$ cat src/rtl/serial_frame_receiver_pkg.sv
// Shared definitions for the serial frame receiver: FSM encodings and the
// counter width helper used by the bit timer.
package serial_frame_receiver_pkg;

  typedef enum logic [1:0] {
    IDLE  = 2'd0,
    START = 2'd1,
    DATA  = 2'd2,
    STOP  = 2'd3
  } state_t;

  function automatic int cnt_width(input int bit_cycles);
    return (bit_cycles > 1) ? $clog2(bit_cycles) : 1;
  endfunction

endpackage

$ cat src/rtl/serial_frame_receiver_bit_timer.sv
// Per-bit cycle counter: flags the mid-bit point of the start bit and the
// end of every full bit period, wrapping to zero at each sample point.
module bit_timer
  import serial_frame_receiver_pkg::*;
#(
  parameter int BIT_CYCLES = 4
) (
  input  logic clk,
  input  logic rst_n,
  input  logic clear,
  input  logic enable,
  output logic tick_half,
  output logic tick_full
);

  localparam int CW = cnt_width(BIT_CYCLES);
  localparam int H  = BIT_CYCLES / 2;

  logic [CW-1:0] cnt;

  assign tick_half = (cnt == CW'(H - 1));
  assign tick_full = (cnt == CW'(BIT_CYCLES - 1));

  always_ff @(posedge clk or negedge rst_n) begin
    if (!rst_n) begin
      cnt <= '0;
    end else if (clear || tick_full) begin
      cnt <= '0;
    end else if (enable) begin
      cnt <= cnt + 1'b1;
    end
  end

endmodule

$ cat src/rtl/serial_frame_receiver.sv
// Serial frame receiver: finds a start bit, shifts in WIDTH data bits MSB
// first, checks the stop bit and publishes the word with a one-cycle pulse.
module serial_frame_receiver
  import serial_frame_receiver_pkg::*;
#(
  parameter int WIDTH      = 4,
  parameter int BIT_CYCLES = 4
) (
  input  logic             clk,
  input  logic             rst_n,
  input  logic             EN,
  input  logic             SI,
  output logic [WIDTH-1:0] Q,
  output logic             V,
  output logic             FE,
  output logic             BUSY
);

  localparam int BW = $clog2(WIDTH);

  state_t          state, next_state;
  logic [WIDTH-1:0] sr;
  logic [BW-1:0]    bitn;
  logic             tick_half, tick_full;
  logic             timer_clear, timer_en;
  logic             do_shift, stop_good, stop_bad, last_bit;

  assign last_bit = (bitn == BW'(WIDTH - 1));

  bit_timer #(
    .BIT_CYCLES(BIT_CYCLES)
  ) u_bit_timer (
    .clk      (clk),
    .rst_n    (rst_n),
    .clear    (timer_clear),
    .enable   (timer_en),
    .tick_half(tick_half),
    .tick_full(tick_full)
  );

  always_ff @(posedge clk or negedge rst_n) begin
    if (!rst_n) begin
      state <= IDLE;
    end else begin
      state <= next_state;
    end
  end

  // Dropping EN abandons any partial frame regardless of state.
  always_comb begin
    next_state = state;
    if (!EN) begin
      next_state = IDLE;
    end else begin
      case (state)
        IDLE:    if (!SI) next_state = START;
        START:   if (tick_half) next_state = SI ? IDLE : DATA;
        DATA:    if (tick_full && last_bit) next_state = STOP;
        STOP:    if (tick_full) next_state = IDLE;
        default: next_state = IDLE;
      endcase
    end
  end

  always_comb begin
    BUSY        = (state != IDLE);
    timer_en    = EN && (state != IDLE);
    timer_clear = !EN || (state == IDLE) || ((state == START) && tick_half);
    do_shift    = EN && (state == DATA) && tick_full;
    stop_good   = EN && (state == STOP) && tick_full && SI;
    stop_bad    = EN && (state == STOP) && tick_full && !SI;
  end

  // Pulses last exactly one cycle since STOP always exits on the sample edge.
  always_ff @(posedge clk or negedge rst_n) begin
    if (!rst_n) begin
      sr   <= '0;
      bitn <= '0;
      Q    <= '0;
      V    <= 1'b0;
      FE   <= 1'b0;
    end else begin
      V  <= stop_good;
      FE <= stop_bad;
      if (stop_good) begin
        Q <= sr;
      end
      if (do_shift) begin
        sr   <= {sr[WIDTH-2:0], SI};
        bitn <= last_bit ? '0 : bitn + 1'b1;
      end else if (state == IDLE) begin
        bitn <= '0;
      end
    end
  end

endmodule

$ cat config.mk
export PLATFORM = asap7
export DESIGN_NAME = serial_frame_receiver
export DESIGN_NICKNAME = d
export VERILOG_FILES = /design/src/rtl/serial_frame_receiver_pkg.sv /design/src/rtl/serial_frame_receiver_bit_timer.sv /design/src/rtl/serial_frame_receiver.sv
export SDC_FILE = /design/constraint.sdc
export NUM_CORES = 1
export LEC_CHECK = 0
export BUFFER_PORTS_ARGS = -buffer_cell BUFx3_ASAP7_75t_R
export CAP_MARGIN = 25
export CELL_PAD_IN_SITES_DETAIL_PLACEMENT = 1
export CELL_PAD_IN_SITES_GLOBAL_PLACEMENT = 1
export CORE_MARGIN = 2
export CORE_UTILIZATION = 45
export CORNER = BC
export CTS_CLUSTER_SIZE = 24
export DETAILED_ROUTE_END_ITERATION = 7
export PLACE_DENSITY_LB_ADDON = 0.1
export REMOVE_ABC_BUFFERS = 1
export SLEW_MARGIN = 10
export SYNTH_ARGS = -nofsm -noshare
export SYNTH_HDL_FRONTEND = slang
export SYNTH_SLANG_ARGS = --single-unit
export TNS_END_PERCENT = 5
$ cat constraint.sdc
# times in ps, capacitances in fF
create_clock -name clk -period 170 [get_ports clk]
set_input_delay 42.5 -clock clk [delete_from_list [all_inputs] [get_ports clk]]
set_output_delay 42.5 -clock clk [all_outputs]
set_load 2 [all_outputs]
# Yosys cells after proc, flatten, opt, wreduce, memory -nomap -nowiden
# Index checks and enable logic that the tools add are counted.
[totals]
word_cells = 50
register_bits = 16
output_inout_bits = 7
inputBits = 4
[op_classes]
n_eq_ne = 10
add_sub_neg = 2
n_mux = 12
reduce_logical = 19
[op_table]
columns = ["cell", "n"]
rows = [
  ["$mux W2", 11],
  ["$ne A3 B3 Y1 const B", 4],
  ["$logic_and A1 B1 Y1", 9],
  ["$eq A2 B2 Y1 const B", 4],
  ["$pmux W2 S4", 1],
  ["$reduce_bool A2 Y1", 3],
  ["$add A2 B1 Y2 const B", 2],
  ["$eq A2 B1 Y1 const B", 2],
  ["$reduce_and A4 Y1", 1],
  ["$logic_or A1 B1 Y1", 3],
  ["$logic_not A1 Y1", 2],
  ["$logic_not A2 Y1", 1],
]

# Longest topological paths before layout
# Gate-level depths: netlist of the first run.
[logic_depth]
ltp_word = 5
ltp_mapped = 6
depth_no_buf = 4

# Hierarchy
# From an unflattened synthesis of the first run, not the netlist that was laid out.
[unflattened]
cells_unflattened = 88
hier_area_um2 = 12.670
[modules_own_cells]
columns = ["mod", "instances", "seq_area_each_um2", "cells_each", "area_each_um2"]
rows = [
  ["serial_frame_receiver", 1, 5.307, 75, 10.964],
  ["bit_timer", 1, 0.758, 13, 1.706],
]

# Worst setup path after synthesis of the first run
# No wires, ideal clock.
[synth_path]
kind = "register -> register"
startpoint = "register state[1]"
endpoint = "register bitn[1]"
path_stages_with_launch = 5
path_slack_ps = 12.8
synth_period_minus_slack_ps = 157.2
required_ps = 155.5
setup_time_ps = 14.5
arrival_time_ps = 142.7
path_buffers = 0
cell_sequence = "DFFASRHQNx1 -> INVx1 -> AND5x2 -> AND3x1 -> OR3x2"
[synth_via]
elab_chain_cells = 4
elab_cells_between_ends = 6
classes_between = "eq/ne (1); mux (1); reduce/logical (4)"
[synth_lines]
columns = ["item", "line", "source"]
rows = [
  ["start: declaration", "serial_frame_receiver.sv:21", "state_t state, next_state;"],
  ["start signal: assignment", "serial_frame_receiver.sv:45", "state <= next_state;"],
  ["$eq A2 B2 Y1", "serial_frame_receiver.sv:69", "do_shift = EN && (state == DATA) && tick_full;"],
  ["$logic_and A1 B1 Y1 (2 in series)", "serial_frame_receiver.sv:69", ""],
  ["$mux W2 or $reduce_bool A2 Y1 (tied branches)", "--", ""],
  ["end signal: assignment", "serial_frame_receiver.sv:90", "bitn <= last_bit ? '0 : bitn + 1'b1;"],
  ["end: declaration", "serial_frame_receiver.sv:23", "logic [BW-1:0] bitn;"],
]
# Parallel ways exist; a longest one is shown, timed or not.
# A chain may end at the register's enable or synchronous reset.

# Worst setup path after layout of the first run
[layout_path]
startpoint = "register state[0]"
endpoint = "register bitn[1]"
# The elaborated chain is that of the path after synthesis.

==> summary.md, run 1 <==
| Metric | Value |
|---|---|
| Total inserted antenna cells | 0 |
| Via count of the first global-routing pass | 791 |
| Most common cell on crit path | BUFx6f_ASAP7_75t_R |
| Maximum count of clock buffers along a single path | 2 |
| Area growth from synthesis to layout | 27.4% |
| Library cell with the largest summed area after synthesis | DFFASRHQNx1_ASAP7_75t_R |
| Utilization after layout | slightly above 60% |
| Post-DP HPWL | about 180 um |
| Setup repair after global routing missed its margin | true |
| Pin count of the biggest net entering global routing | 17 |
| Insertion delay to the later sink of the worst-skew pair | between 30 and 40 ps |
| Worst slack at placement | between 6 and 7 ps |
| Ratio of cells with drive above 1 in the final layout | 30.4% |
| Setup tns final | 0 ps |
| Total I/O pin count | 11 |
| Outcome | finished, final reports clean |
| Final weighted congestion of routability-driven global placement | roughly 0.49 |
| Clock H-tree levels | 1 |
| Number of setup violations in the final report | 0 |
| Arrival time reported for the critical path endpoint | slightly below 200 ps |
| Floorplan core area | ~25 sq um |
| Gate family responsible for the most delay along the worst path | simple AND/OR/NAND/NOR gates |
| DRC marker count from the first detailed-route iteration | between 40 and 50 |
| Largest fanout on the critical path | 5 |
| Class of the tightest hold or removal check | in -> async |
| Die outline area | roughly 85 sq um |
| Number of placement rows | 18 |
| Number of vias per cell after detailed routing | 5.36 |
| # port buffers | 10 |
| Worst reg-to-reg path cell count | 6 |
| Clock skew | 2.39 ps |
| Global routing usage summed across all routing layers | under 10% |
| Wire length per cell after detailed routing | about 1.5 um |
| Critical path class | reg -> reg |
| Net count of the finished layout | 120 |
| Count of warnings emitted by yosys | 1 |
| Transition time of the tightest slew-check pin | 55.1 ps |
| Worst IR drop on VDD | roughly 8.3 mV |
| Filler cells | 192 |
| Start of the worst register-to-register path | state[0] |
| Reg2reg end | bitn[1] |
| Number of remaining DRC errors | 0 |
| Reg clk slew, reported paths | between 20 and 25 ps |
| Top cells by area, synth | DFFASRHQNx1_ASAP7_75t_R, NAND2x1_ASAP7_75t_R, AND3x1_ASAP7_75t_R, INVx1_ASAP7_75t_R, AOI21x1_ASAP7_75t_R |
| Total of flip-flops plus latches after synthesis | 16 |
| Number of vias in the routed layout | 810 |
| Number of nets with antenna violations after detailed routing | 0 |
| Max-capacitance violation count | 0 |
| Clock sinks | 16 |
| Post-synth top area share | 49.7% |
| Mean Syn Cell Area | approximately 0.15 sq um |
| Launching element type of the critical path | flop |
| Final hold violations | 0 |
| Headroom to the max-slew limit | about 83% |
| Cell at the slowest stage of the critical path | DFFASRHQNx1_ASAP7_75t_R |
| Die boundary height | just over 9 um |
| Maximum frequency from static timing analysis | 5.98 GHz |
| Stage delay of the slowest cell on the critical path | about 45 ps |
| Total power after layout | 0.000388 W |
| Initial core utilization | about 49% |
| Worst path setup slack after routing | slightly below 3 ps |
| Wire length after detailed routing | 219 um |
| Gate Count Post-Synth | 84 |
| Count of different cell masters after synthesis | 23 |
| Number of pins exceeding their max-slew limit in the final report | 0 |
| Buffers plus inverters on the worst setup path | 2 |
| Congestion Overflow GR | 0 |
| Initial DRT Pass Iterations | 2 |
| Leakage component of the power | about 8.3 nW |
| Width of the die | 9.21 um |
| Tmin final | 167 ps |
| Area of the mapped netlist | roughly 12 sq um |
| Part of the Yosys area used for sequential elements | around half |
| Worst-case register-to-register setup slack | approximately 2.9 ps |
| Nature of the critical path endpoint | flop |
| Cells traversed along the worst timing path | BUFx6f > BUFx6f > NAND2x2 > OR4x2 > AND3x1 > OR3x2 |
| Power density relative to cell area | ~25,000 nW/um^2 |
| Period Utilization, post-route | around 98% |
| CTS tree | done |
| Root buffer cell | BUFx2_ASAP7_75t_R |
| Number of CTS-inserted buffers | 3 |
| Worst endpoint required time | 198 ps |
| First-pass GRT wire length | around 370 um |
-- Yosys cell counts, drive strengths merged --
cell type  number
OR4             2
OA211           1
OAI21           1
TIEHI           1
OA21            4
NAND2           9
AND3            7
BUF             5
AND2            4
INV            13
DFFASRHQN      16
AOI221          1
AO21            4
AOI21           4
OR3             4
AND4            2
AND5            1
NOR2            5
-- how the worst max path moves through the flow --
stage                        from      end  slack [ps]  cells after the start
2_1_floorplan            state[0]     Q[0]           3                      3
3_3_place_gp   u_bit_timer.cnt[0]     Q[3]          11                      3
3_5_place_dp   u_bit_timer.cnt[0]     Q[0]           6                      4
4_1_cts                  state[0]     BUSY           3                      3
5_1_grt                  state[1]     BUSY        -0.6                      3
6_report                 state[0]  bitn[1]           3                      6
-- flip-flops by register name, indices dropped and copies added (netlist names) --
| signal | count |
|---|---|
| Q | 4 |
| FE | 1 |
| V | 1 |
| bitn | 2 |
| state | 2 |
| u_bit_timer.cnt | 2 |
| sr | 4 |
-- area by class of cell --
class                   count  area [sq um]  area share (%)
repair buffers             17          1.72            11.1
multi-input cells          49          5.04            32.5
clock buffers               4         0.394            2.53
flip-flops and latches     16          6.07            39.0
inverters                  13         0.569            3.66
tie cells                  16         0.700            4.50
well taps                  36          1.05            6.75
-- per-layer routing --
metal  wire (um)  track usage [%]
M6             0                0
M3           114             6.54
M5             8             1.85
M4            11            0.797
M2            85             7.14
M7             0                0
-- logic make-up (layout without fill, tap and decap cells) --
family / Yosys count / in the layout / share of synthesized area [%]
and+or+nand+nor: 34 / 34 / 27.2
DFF: 16 / 16 / 49.7
AOI/OAI and AO/OA: 15 / 15 / 13.6
buffers and inverters: 18 / 34 / 9.08
other: 1 / 16 / 0.358
-- what timing repair did --
item                       CTS  global route
setup buffers                3             2
setup endpoints to repair    1             2
resized for setup            1             0
hold buffers                 0             0
pin swaps                    0             1
-- per-stage QoR --
step	hold slack [ps]	cells	area, sq um
after detailed placement	41.2	142	14.5
after global placement	40.9	142	14.5
final	5.77	151	15.5
after floorplan	25.6	94	12.3
after CTS	7.76	149	15.3
after global routing	6.76	151	15.5
-- power by group --
part           total [W]  internal [W]  switching [W]
registers       0.000124      0.000113      0.0000118
clock network  0.0000947     0.0000502      0.0000445
logic           0.000168     0.0000813      0.0000871
total           0.000388      0.000244       0.000143
-- cell usage in the layout (no fill, tap or decap), types with 3 or more instances in the layout --
cell,n
NOR2x1_ASAP7_75t_R,5
DFFASRHQNx1_ASAP7_75t_R,16
INVx1_ASAP7_75t_R,13
AND2x2_ASAP7_75t_R,4
AND3x1_ASAP7_75t_R,7
NAND2x1_ASAP7_75t_R,7
AOI21x1_ASAP7_75t_R,4
BUFx3_ASAP7_75t_R,13
TIEHIx1_ASAP7_75t_R,16
AO21x1_ASAP7_75t_R,4
OA21x2_ASAP7_75t_R,4
BUFx2_ASAP7_75t_R,3
BUFx6f_ASAP7_75t_R,4
OR3x1_ASAP7_75t_R,3
Note: power is estimated with default switching activity, not from simulation.
==> run 2: changes to the inputs <==
Settings changed: CORE_UTILIZATION 45 to 49.
Clock period 170 ps to 200 ps, I/O delays scaled along.
==> summary.md, run 2 (synthesized netlist as in run 1, its figures left out) <==
| Metric | Value |
|---|---|
| Power density relative to cell area | 19,600 nW/um^2 (-21%) |
| Commonest cells after routing, fill and taps aside | DFFASRHQNx1_ASAP7_75t_R, TIEHIx1_ASAP7_75t_R, INVx1_ASAP7_75t_R |
| Total power after layout | 0.000289 W (-25%) |
| Start of the worst register-to-register path | u_bit_timer.cnt[0] |
| Insertion delay to the later sink of the worst-skew pair | 32 ps (about the same) |
| Design internal power | 0.000176 W (-28%) |
| Start point of the critical path | state[1] |
| Hold buffers post-CTS | 0 (unchanged) |
| Worst reg-to-reg path cell count | 4 (-2) |
| First-pass GRT wire length | 355 um (-3.5%) |
| Clock skew | 2.31 ps (-0.0828 ps) |
| Post-DP HPWL | 167 um (-4.7%) |
| Floorplan core area | 22.6 sq um (-9.5%) |
| Wire length after detailed routing | 211 um (-3.7%) |
| Worst-case register-to-register setup slack | 30 ps (+27 ps) |
| Number of vias per cell after detailed routing | 5.34 (-0.45%) |
| Initial core utilization | 54.1% (+5.2 points) |
| Number of pins exceeding their max-slew limit in the final report | 0 (unchanged) |
| Headroom to the max-slew limit | 81.8% (-0.98 points) |
| Maximum count of clock buffers along a single path | 2 (unchanged) |
| Largest registers | Q (4), sr (4) |
| Width of the die | 8.99 um (-2.4%) |
| Cells traversed along the worst timing path | NAND2x1 > BUFx3 |
| Die boundary height | 8.99 um (-2.4%) |
| Final hold violations | 0 (unchanged) |
| Sequential cell fraction of total power | 39.2% (+7.1 points) |
| Stage delay of the slowest cell on the critical path | 58 ps (+13 ps) |
| Largest fanout on the critical path | 5 (unchanged) |
| Number of nets with antenna violations after detailed routing | 0 (unchanged) |
| Class of the tightest hold or removal check | in -> async |
| Switching power | 0.000113 W (-21%) |
| Maximum frequency from static timing analysis | 5.34 GHz |
| Arrival time reported for the critical path endpoint | 137 ps (-58 ps) |
| DRC marker count from the first detailed-route iteration | 30 (-29%) |
| Wire length per cell after detailed routing | 1.47 um (+1.0%) |
| Setup repair after global routing missed its margin | false |
| Routed wl M3 | 107 um (-6.1%) |
| Setup tns final | 0 ps (unchanged) |
| Total I/O pin count | 11 (unchanged) |
| Cell at the slowest stage of the critical path | DFFASRHQNx1_ASAP7_75t_R |
| Area growth from synthesis to layout | 20.9% |
| CTS tree | done |
| Number of CTS-inserted buffers | 3 (unchanged) |
| Die outline area | 80.8 sq um (-4.7%) |
| Share of power burned in combinational logic | 33.0% (-10 points) |
| Transition time of the tightest slew-check pin | 58.2 ps (+3.13 ps) |
| Number of placement rows | 17 (-1) |
| Max-capacitance violation count | 0 (unchanged) |
| Number of remaining DRC errors | 0 (unchanged) |
| Filler cells | 178 (-7.3%) |
| Nature of the critical path endpoint | output pin |
| # port buffers | 10 (unchanged) |
| Global routing usage summed across all routing layers | 3.45% (+0.10 points) |
| Root buffer cell | BUFx2_ASAP7_75t_R |
| Worst endpoint required time | 150 ps (-48 ps) |
| Worst IR drop on VDD | 6.29 mV (-25%) |
| Outcome | finished, final reports clean |
| Clock H-tree levels | 1 (unchanged) |
| Leakage component of the power | 7.28 nW (-12%) |
| Reg2reg end | Q[0] |
| Reg clk slew, reported paths | 20 ps (about the same) |
| Pin count of the biggest net entering global routing | 17 (unchanged) |
| M4 wire length | 19 um (+73%) |
| Critical path class | reg -> out |
| Final weighted congestion of routability-driven global placement | 0.532 (+9.4%) |
| Period Utilization, post-route | between 90 and 100% |
| Via count of the first global-routing pass | 768 (-2.9%) |
| Initial DRT Pass Iterations | 2 (unchanged) |
| Congestion Overflow GR | 0 (unchanged) |
| Number of vias in the routed layout | 769 (-5.1%) |
| Wl on M2 | 79 um (-7.1%) |
| Switching part of the total power | 39.0% (+2.0 points) |
| Ratio of cells with drive above 1 in the final layout | 26.4% (-4.1 points) |
| Number of setup violations in the final report | 0 (unchanged) |
| Clock sinks | 16 (unchanged) |
| Launching element type of the critical path | flop |
| Net count of the finished layout | 115 (-4.2%) |
| Tmin final | around 190 ps |
| Part of the total power dissipated in the clock network | 27.9% (+3.5 points) |
| Total inserted antenna cells | 0 (unchanged) |
run 2: cell types whose count changed in the layout (fill, tap and decap cells not counted), sizes merged:
cell / before / now
BUF: 21 / 16
run 2: how the worst max path moves through the flow:
stage | slack (ps) | cells after the start | end
after CTS | 13 | 2 | BUSY
final | 13 | 2 | BUSY
after global routing | 9 | 2 | BUSY
after global placement | 34 | 2 | BUSY
after detailed placement | 33 | 4 | Q[3]
after floorplan | 33 | 3 | Q[0]
run 2: critical path: cells and delay by family, from the launching register on:
family	cells	cell delay [ps]
flip-flops	1	58
AND/OR/NAND/NOR	1	26
buffers and inverters	1	19
run 2: power groups by stage:
stage / Combinational, W / Clock (W) / Sequential, W
floorplan: 0.0000529 / 0 / 0.000125
detailed placement: 0.0000812 / 0 / 0.000124
global route: 0.0000995 / 0.0000854 / 0.000114
finish: 0.0000953 / 0.0000806 / 0.000113
CTS: 0.0000955 / 0.0000813 / 0.000113
global placement: 0.0000800 / 0 / 0.000124
run 2: routing by layer:
layer | GRT usage (%) | share of wire (%)
M2 | 6.67 | 37
M3 | 7.24 | 51
M4 | 1.24 | 9.0
M5 | 1.57 | 2.4
M6 | 0 | 0
M7 | 0 | 0
run 2: layout make-up:
| class | count | area [sq um] | area share, % |
|---|---|---|---|
| clock buffer | 4 | 0.394 | 2.67 |
| tie | 16 | 0.700 | 4.74 |
| timing repair buffer | 12 | 1.05 | 7.11 |
| tap | 34 | 0.991 | 6.72 |
| inverter | 13 | 0.569 | 3.85 |
| multi-input combinational | 49 | 4.99 | 33.8 |
| sequential | 16 | 6.07 | 41.1 |
run 2: per-stage QoR:
step / utilization (%) / setup slack (ps) / hold WS [ps] / area, sq um / cells
2_1_floorplan: - / 33.3 / 33.1 / 12.3 / 94
3_3_place_gp: 63.3 / 33.5 / 40.5 / 14.3 / 139
3_5_place_dp: 63.3 / 33.1 / 42.0 / 14.3 / 139
4_1_cts: 65.4 / 13.3 / 15.0 / 14.8 / 144
5_1_grt: 65.4 / 9.44 / 12.9 / 14.8 / 144
6_report: 65.4 / 12.9 / 13.8 / 14.8 / 144
run 2: timing repair:
| item | CTS | global route |
|---|---|---|
| setup endpoints to repair | 1 | 0 |
| resized for setup | 0 | 0 |
| setup buffers | 1 | 0 |
==> run 3: changes to the inputs <==
Settings changed: CORE_UTILIZATION 49 to 45, RECOVER_POWER set to 25.
==> summary.md, run 3 (synthesized netlist as in run 1, its figures left out) <==
| Metric | Value |
|---|---|
| # port buffers | 10 (unchanged) |
| Number of vias in the routed layout | 749 (-2.6%) |
| Start point of the critical path | state[1] |
| DRC marker count from the first detailed-route iteration | 25 (-17%) |
| Clock skew | 2.45 ps (+0.137 ps) |
| Period Utilization, post-route | 93.4% (-0.11 points) |
| Largest registers | Q (4), sr (4) |
| Worst endpoint required time | 150 ps (about the same) |
| Via count of the first global-routing pass | 753 (-2.0%) |
| Wire length per cell after detailed routing | 1.40 um (-4.5%) |
| Number of nets with antenna violations after detailed routing | 0 (unchanged) |
| Initial core utilization | 48.9% (-5.2 points) |
| Reg clk slew, reported paths | 19 ps (about the same) |
| Stage delay of the slowest cell on the critical path | 59 ps (about the same) |
| Share of power burned in combinational logic | 35.4% (+2.4 points) |
| Worst IR drop on VDD | 7.23 mV (+15%) |
| Number of placement rows | 18 (+1) |
| Number of remaining DRC errors | 0 (unchanged) |
| Cells traversed along the worst timing path | NAND2x1 > BUFx3 |
| Storage element area | 6.07 sq um (unchanged) |
| Placed instance count | 141 (+1.4%) |
| Maximum count of clock buffers along a single path | 2 (unchanged) |
| Uppermost metal layer occupied by signal nets | M5 |
| Nature of the critical path endpoint | output pin |
| Number of pins exceeding their max-slew limit in the final report | 0 (unchanged) |
| Congestion Overflow GR | 0 (unchanged) |
| Total I/O pin count | 11 (unchanged) |
| Net count of the finished layout | 115 (unchanged) |
| Sequential cell fraction of total power | 43.5% (+4.3 points) |
| Power density relative to cell area | 17,900 nW/um^2 (-8.5%) |
| Transition time of the tightest slew-check pin | 58.2 ps (-0.0365 ps) |
| Setup tns final | 0 ps (unchanged) |
| Part of the total power dissipated in the clock network | 21.1% (-6.8 points) |
| Leakage component of the power | 7.11 nW (-2.4%) |
| Setup repair after global routing missed its margin | false |
| Post-DP HPWL | 157 um (-5.8%) |
| Filler cells | 187 (+5.1%) |
| Headroom to the max-slew limit | 81.8% (about the same) |
| Wire length after detailed routing | 203 um (-3.8%) |
| Final non-filler cell area | 14.6 sq um (-0.89%) |
| Die outline area | 84.8 sq um (+4.9%) |
| Die boundary height | 9.21 um (+2.4%) |
| Floorplan core area | 24.9 sq um (+11%) |
| Dpl cell area | 14.3 sq um (+0.41%) |
| Ratio of cells with drive above 1 in the final layout | 25.7% (-0.68 points) |
| Number of setup violations in the final report | 0 (unchanged) |
| Launching element type of the critical path | flop |
| Insertion delay to the later sink of the worst-skew pair | 31 ps (about the same) |
| Commonest cells after routing, fill and taps aside | DFFASRHQNx1_ASAP7_75t_R, TIEHIx1_ASAP7_75t_R, INVx1_ASAP7_75t_R |
| Root buffer cell | BUFx2_ASAP7_75t_R |
| Maximum frequency from static timing analysis | 5.35 GHz (+0.12%) |
| Routed wl M3 | 102 um (-4.7%) |
| Final cell count without fillers | 145 (+0.69%) |
| Number of CTS-inserted buffers | 3 (unchanged) |
| Final weighted congestion of routability-driven global placement | 0.498 (-6.4%) |
| Critical path class | reg -> out |
| Clock sinks | 16 (unchanged) |
| Wl on M2 | 81 um (+2.5%) |
| M4 wire length | 9 um (-53%) |
| Start of the worst register-to-register path | state[1] |
| Arrival time reported for the critical path endpoint | 137 ps (about the same) |
| Switching power | 0.000108 W (-4.1%) |
| CTS tree | done |
| Worst path setup slack after routing | 13.1 ps (+0.218 ps) |
| Design internal power | 0.000154 W (-13%) |
| Outcome | finished, final reports clean |
| Max-capacitance violation count | 0 (unchanged) |
| Worst slack at placement | 29.2 ps (-3.84 ps) |
| Final hold violations | 0 (unchanged) |
| Hold buffers post-CTS | 0 (unchanged) |
| Combined area of the multi-input logic cells | 4.99 sq um (unchanged) |
| Initial DRT Pass Iterations | 2 (unchanged) |
| Pin count of the biggest net entering global routing | 17 (unchanged) |
| Total inserted antenna cells | 0 (unchanged) |
| Area growth from synthesis to layout | 19.8% |
| Tmin final | 187 ps (-0.218 ps) |
| Class of the tightest hold or removal check | in -> async |
| Clock H-tree levels | 1 (unchanged) |
| Number of vias per cell after detailed routing | 5.17 (-3.3%) |
| Switching part of the total power | 41.3% (+2.3 points) |
| Width of the die | 9.21 um (+2.4%) |
| Cell at the slowest stage of the critical path | DFFASRHQNx1_ASAP7_75t_R |
| First-pass GRT wire length | 340 um (-4.2%) |
| Largest fanout on the critical path | 5 (unchanged) |
| Global routing usage summed across all routing layers | 3.07% (-0.38 points) |
==> run 3: routing by layer <==
metal	track usage, %	vias to the layer above
M7	0	-
M6	0	0
M5	1.85	0
M4	0.797	7
M3	6.08	21
M2	6.24	414
M1	-	307
==> run 3: critical path, delay by kind of cell (launching register included) <==
| family | cells | cell delay (ps) |
|---|---|---|
| flip-flops | 1 | 59 |
| AND/OR/NAND/NOR | 1 | 26 |
| buffers and inverters | 1 | 19 |
==> run 3: power by group through the flow <==
stage,clock network (W),logic [W],registers (W)
after floorplan,0,0.0000529,0.000125
after global placement,0,0.0000771,0.000126
after detailed placement,0,0.0000782,0.000127
after CTS,0.0000562,0.0000936,0.000114
after global routing,0.0000585,0.0000978,0.000115
final,0.0000554,0.0000927,0.000114
==> run 3: path summary, 6_finish.rpt <==
path | slack (ps) | to | cells after the start
worst max-delay path | 13 | BUSY | 2
worst min-delay path | 21 | state[1] | 1
worst max register to register | 28 | bitn[1] | 4
worst min register to register | 41 | sr[3] | 1
max in group asynchronous | 165 | Q[3] | 1
min in group clk | 32 | sr[0] | 2
==> run 3: layout make-up <==
cell class | count | area share, %
Multi-Input combinational cell | 49 | 34.1
Tie cell | 16 | 4.79
Clock buffer | 3 | 1.50
Inverter | 13 | 3.89
Timing Repair Buffer | 12 | 7.08
Sequential cell | 16 | 41.5
Tap cell | 36 | 7.18
==> run 3: what timing repair did <==
action	4_1_cts	5_1_grt
endpoints found under the setup margin	1	0
setup buffers	1	0
gates resized for setup	0	0
hold endpoints to repair	0	0
==> run 3: per-stage QoR <==
stage | power [W] | hold WS (ps) | util, %
global route | 0.000271 | 20.2 | 58.7
detailed placement | 0.000205 | 41.2 | 57.5
CTS | 0.000264 | 16.2 | 58.7
floorplan | 0.000178 | 33.1 | -
global placement | 0.000203 | 40.8 | 57.5
finish | 0.000262 | 20.5 | 58.7
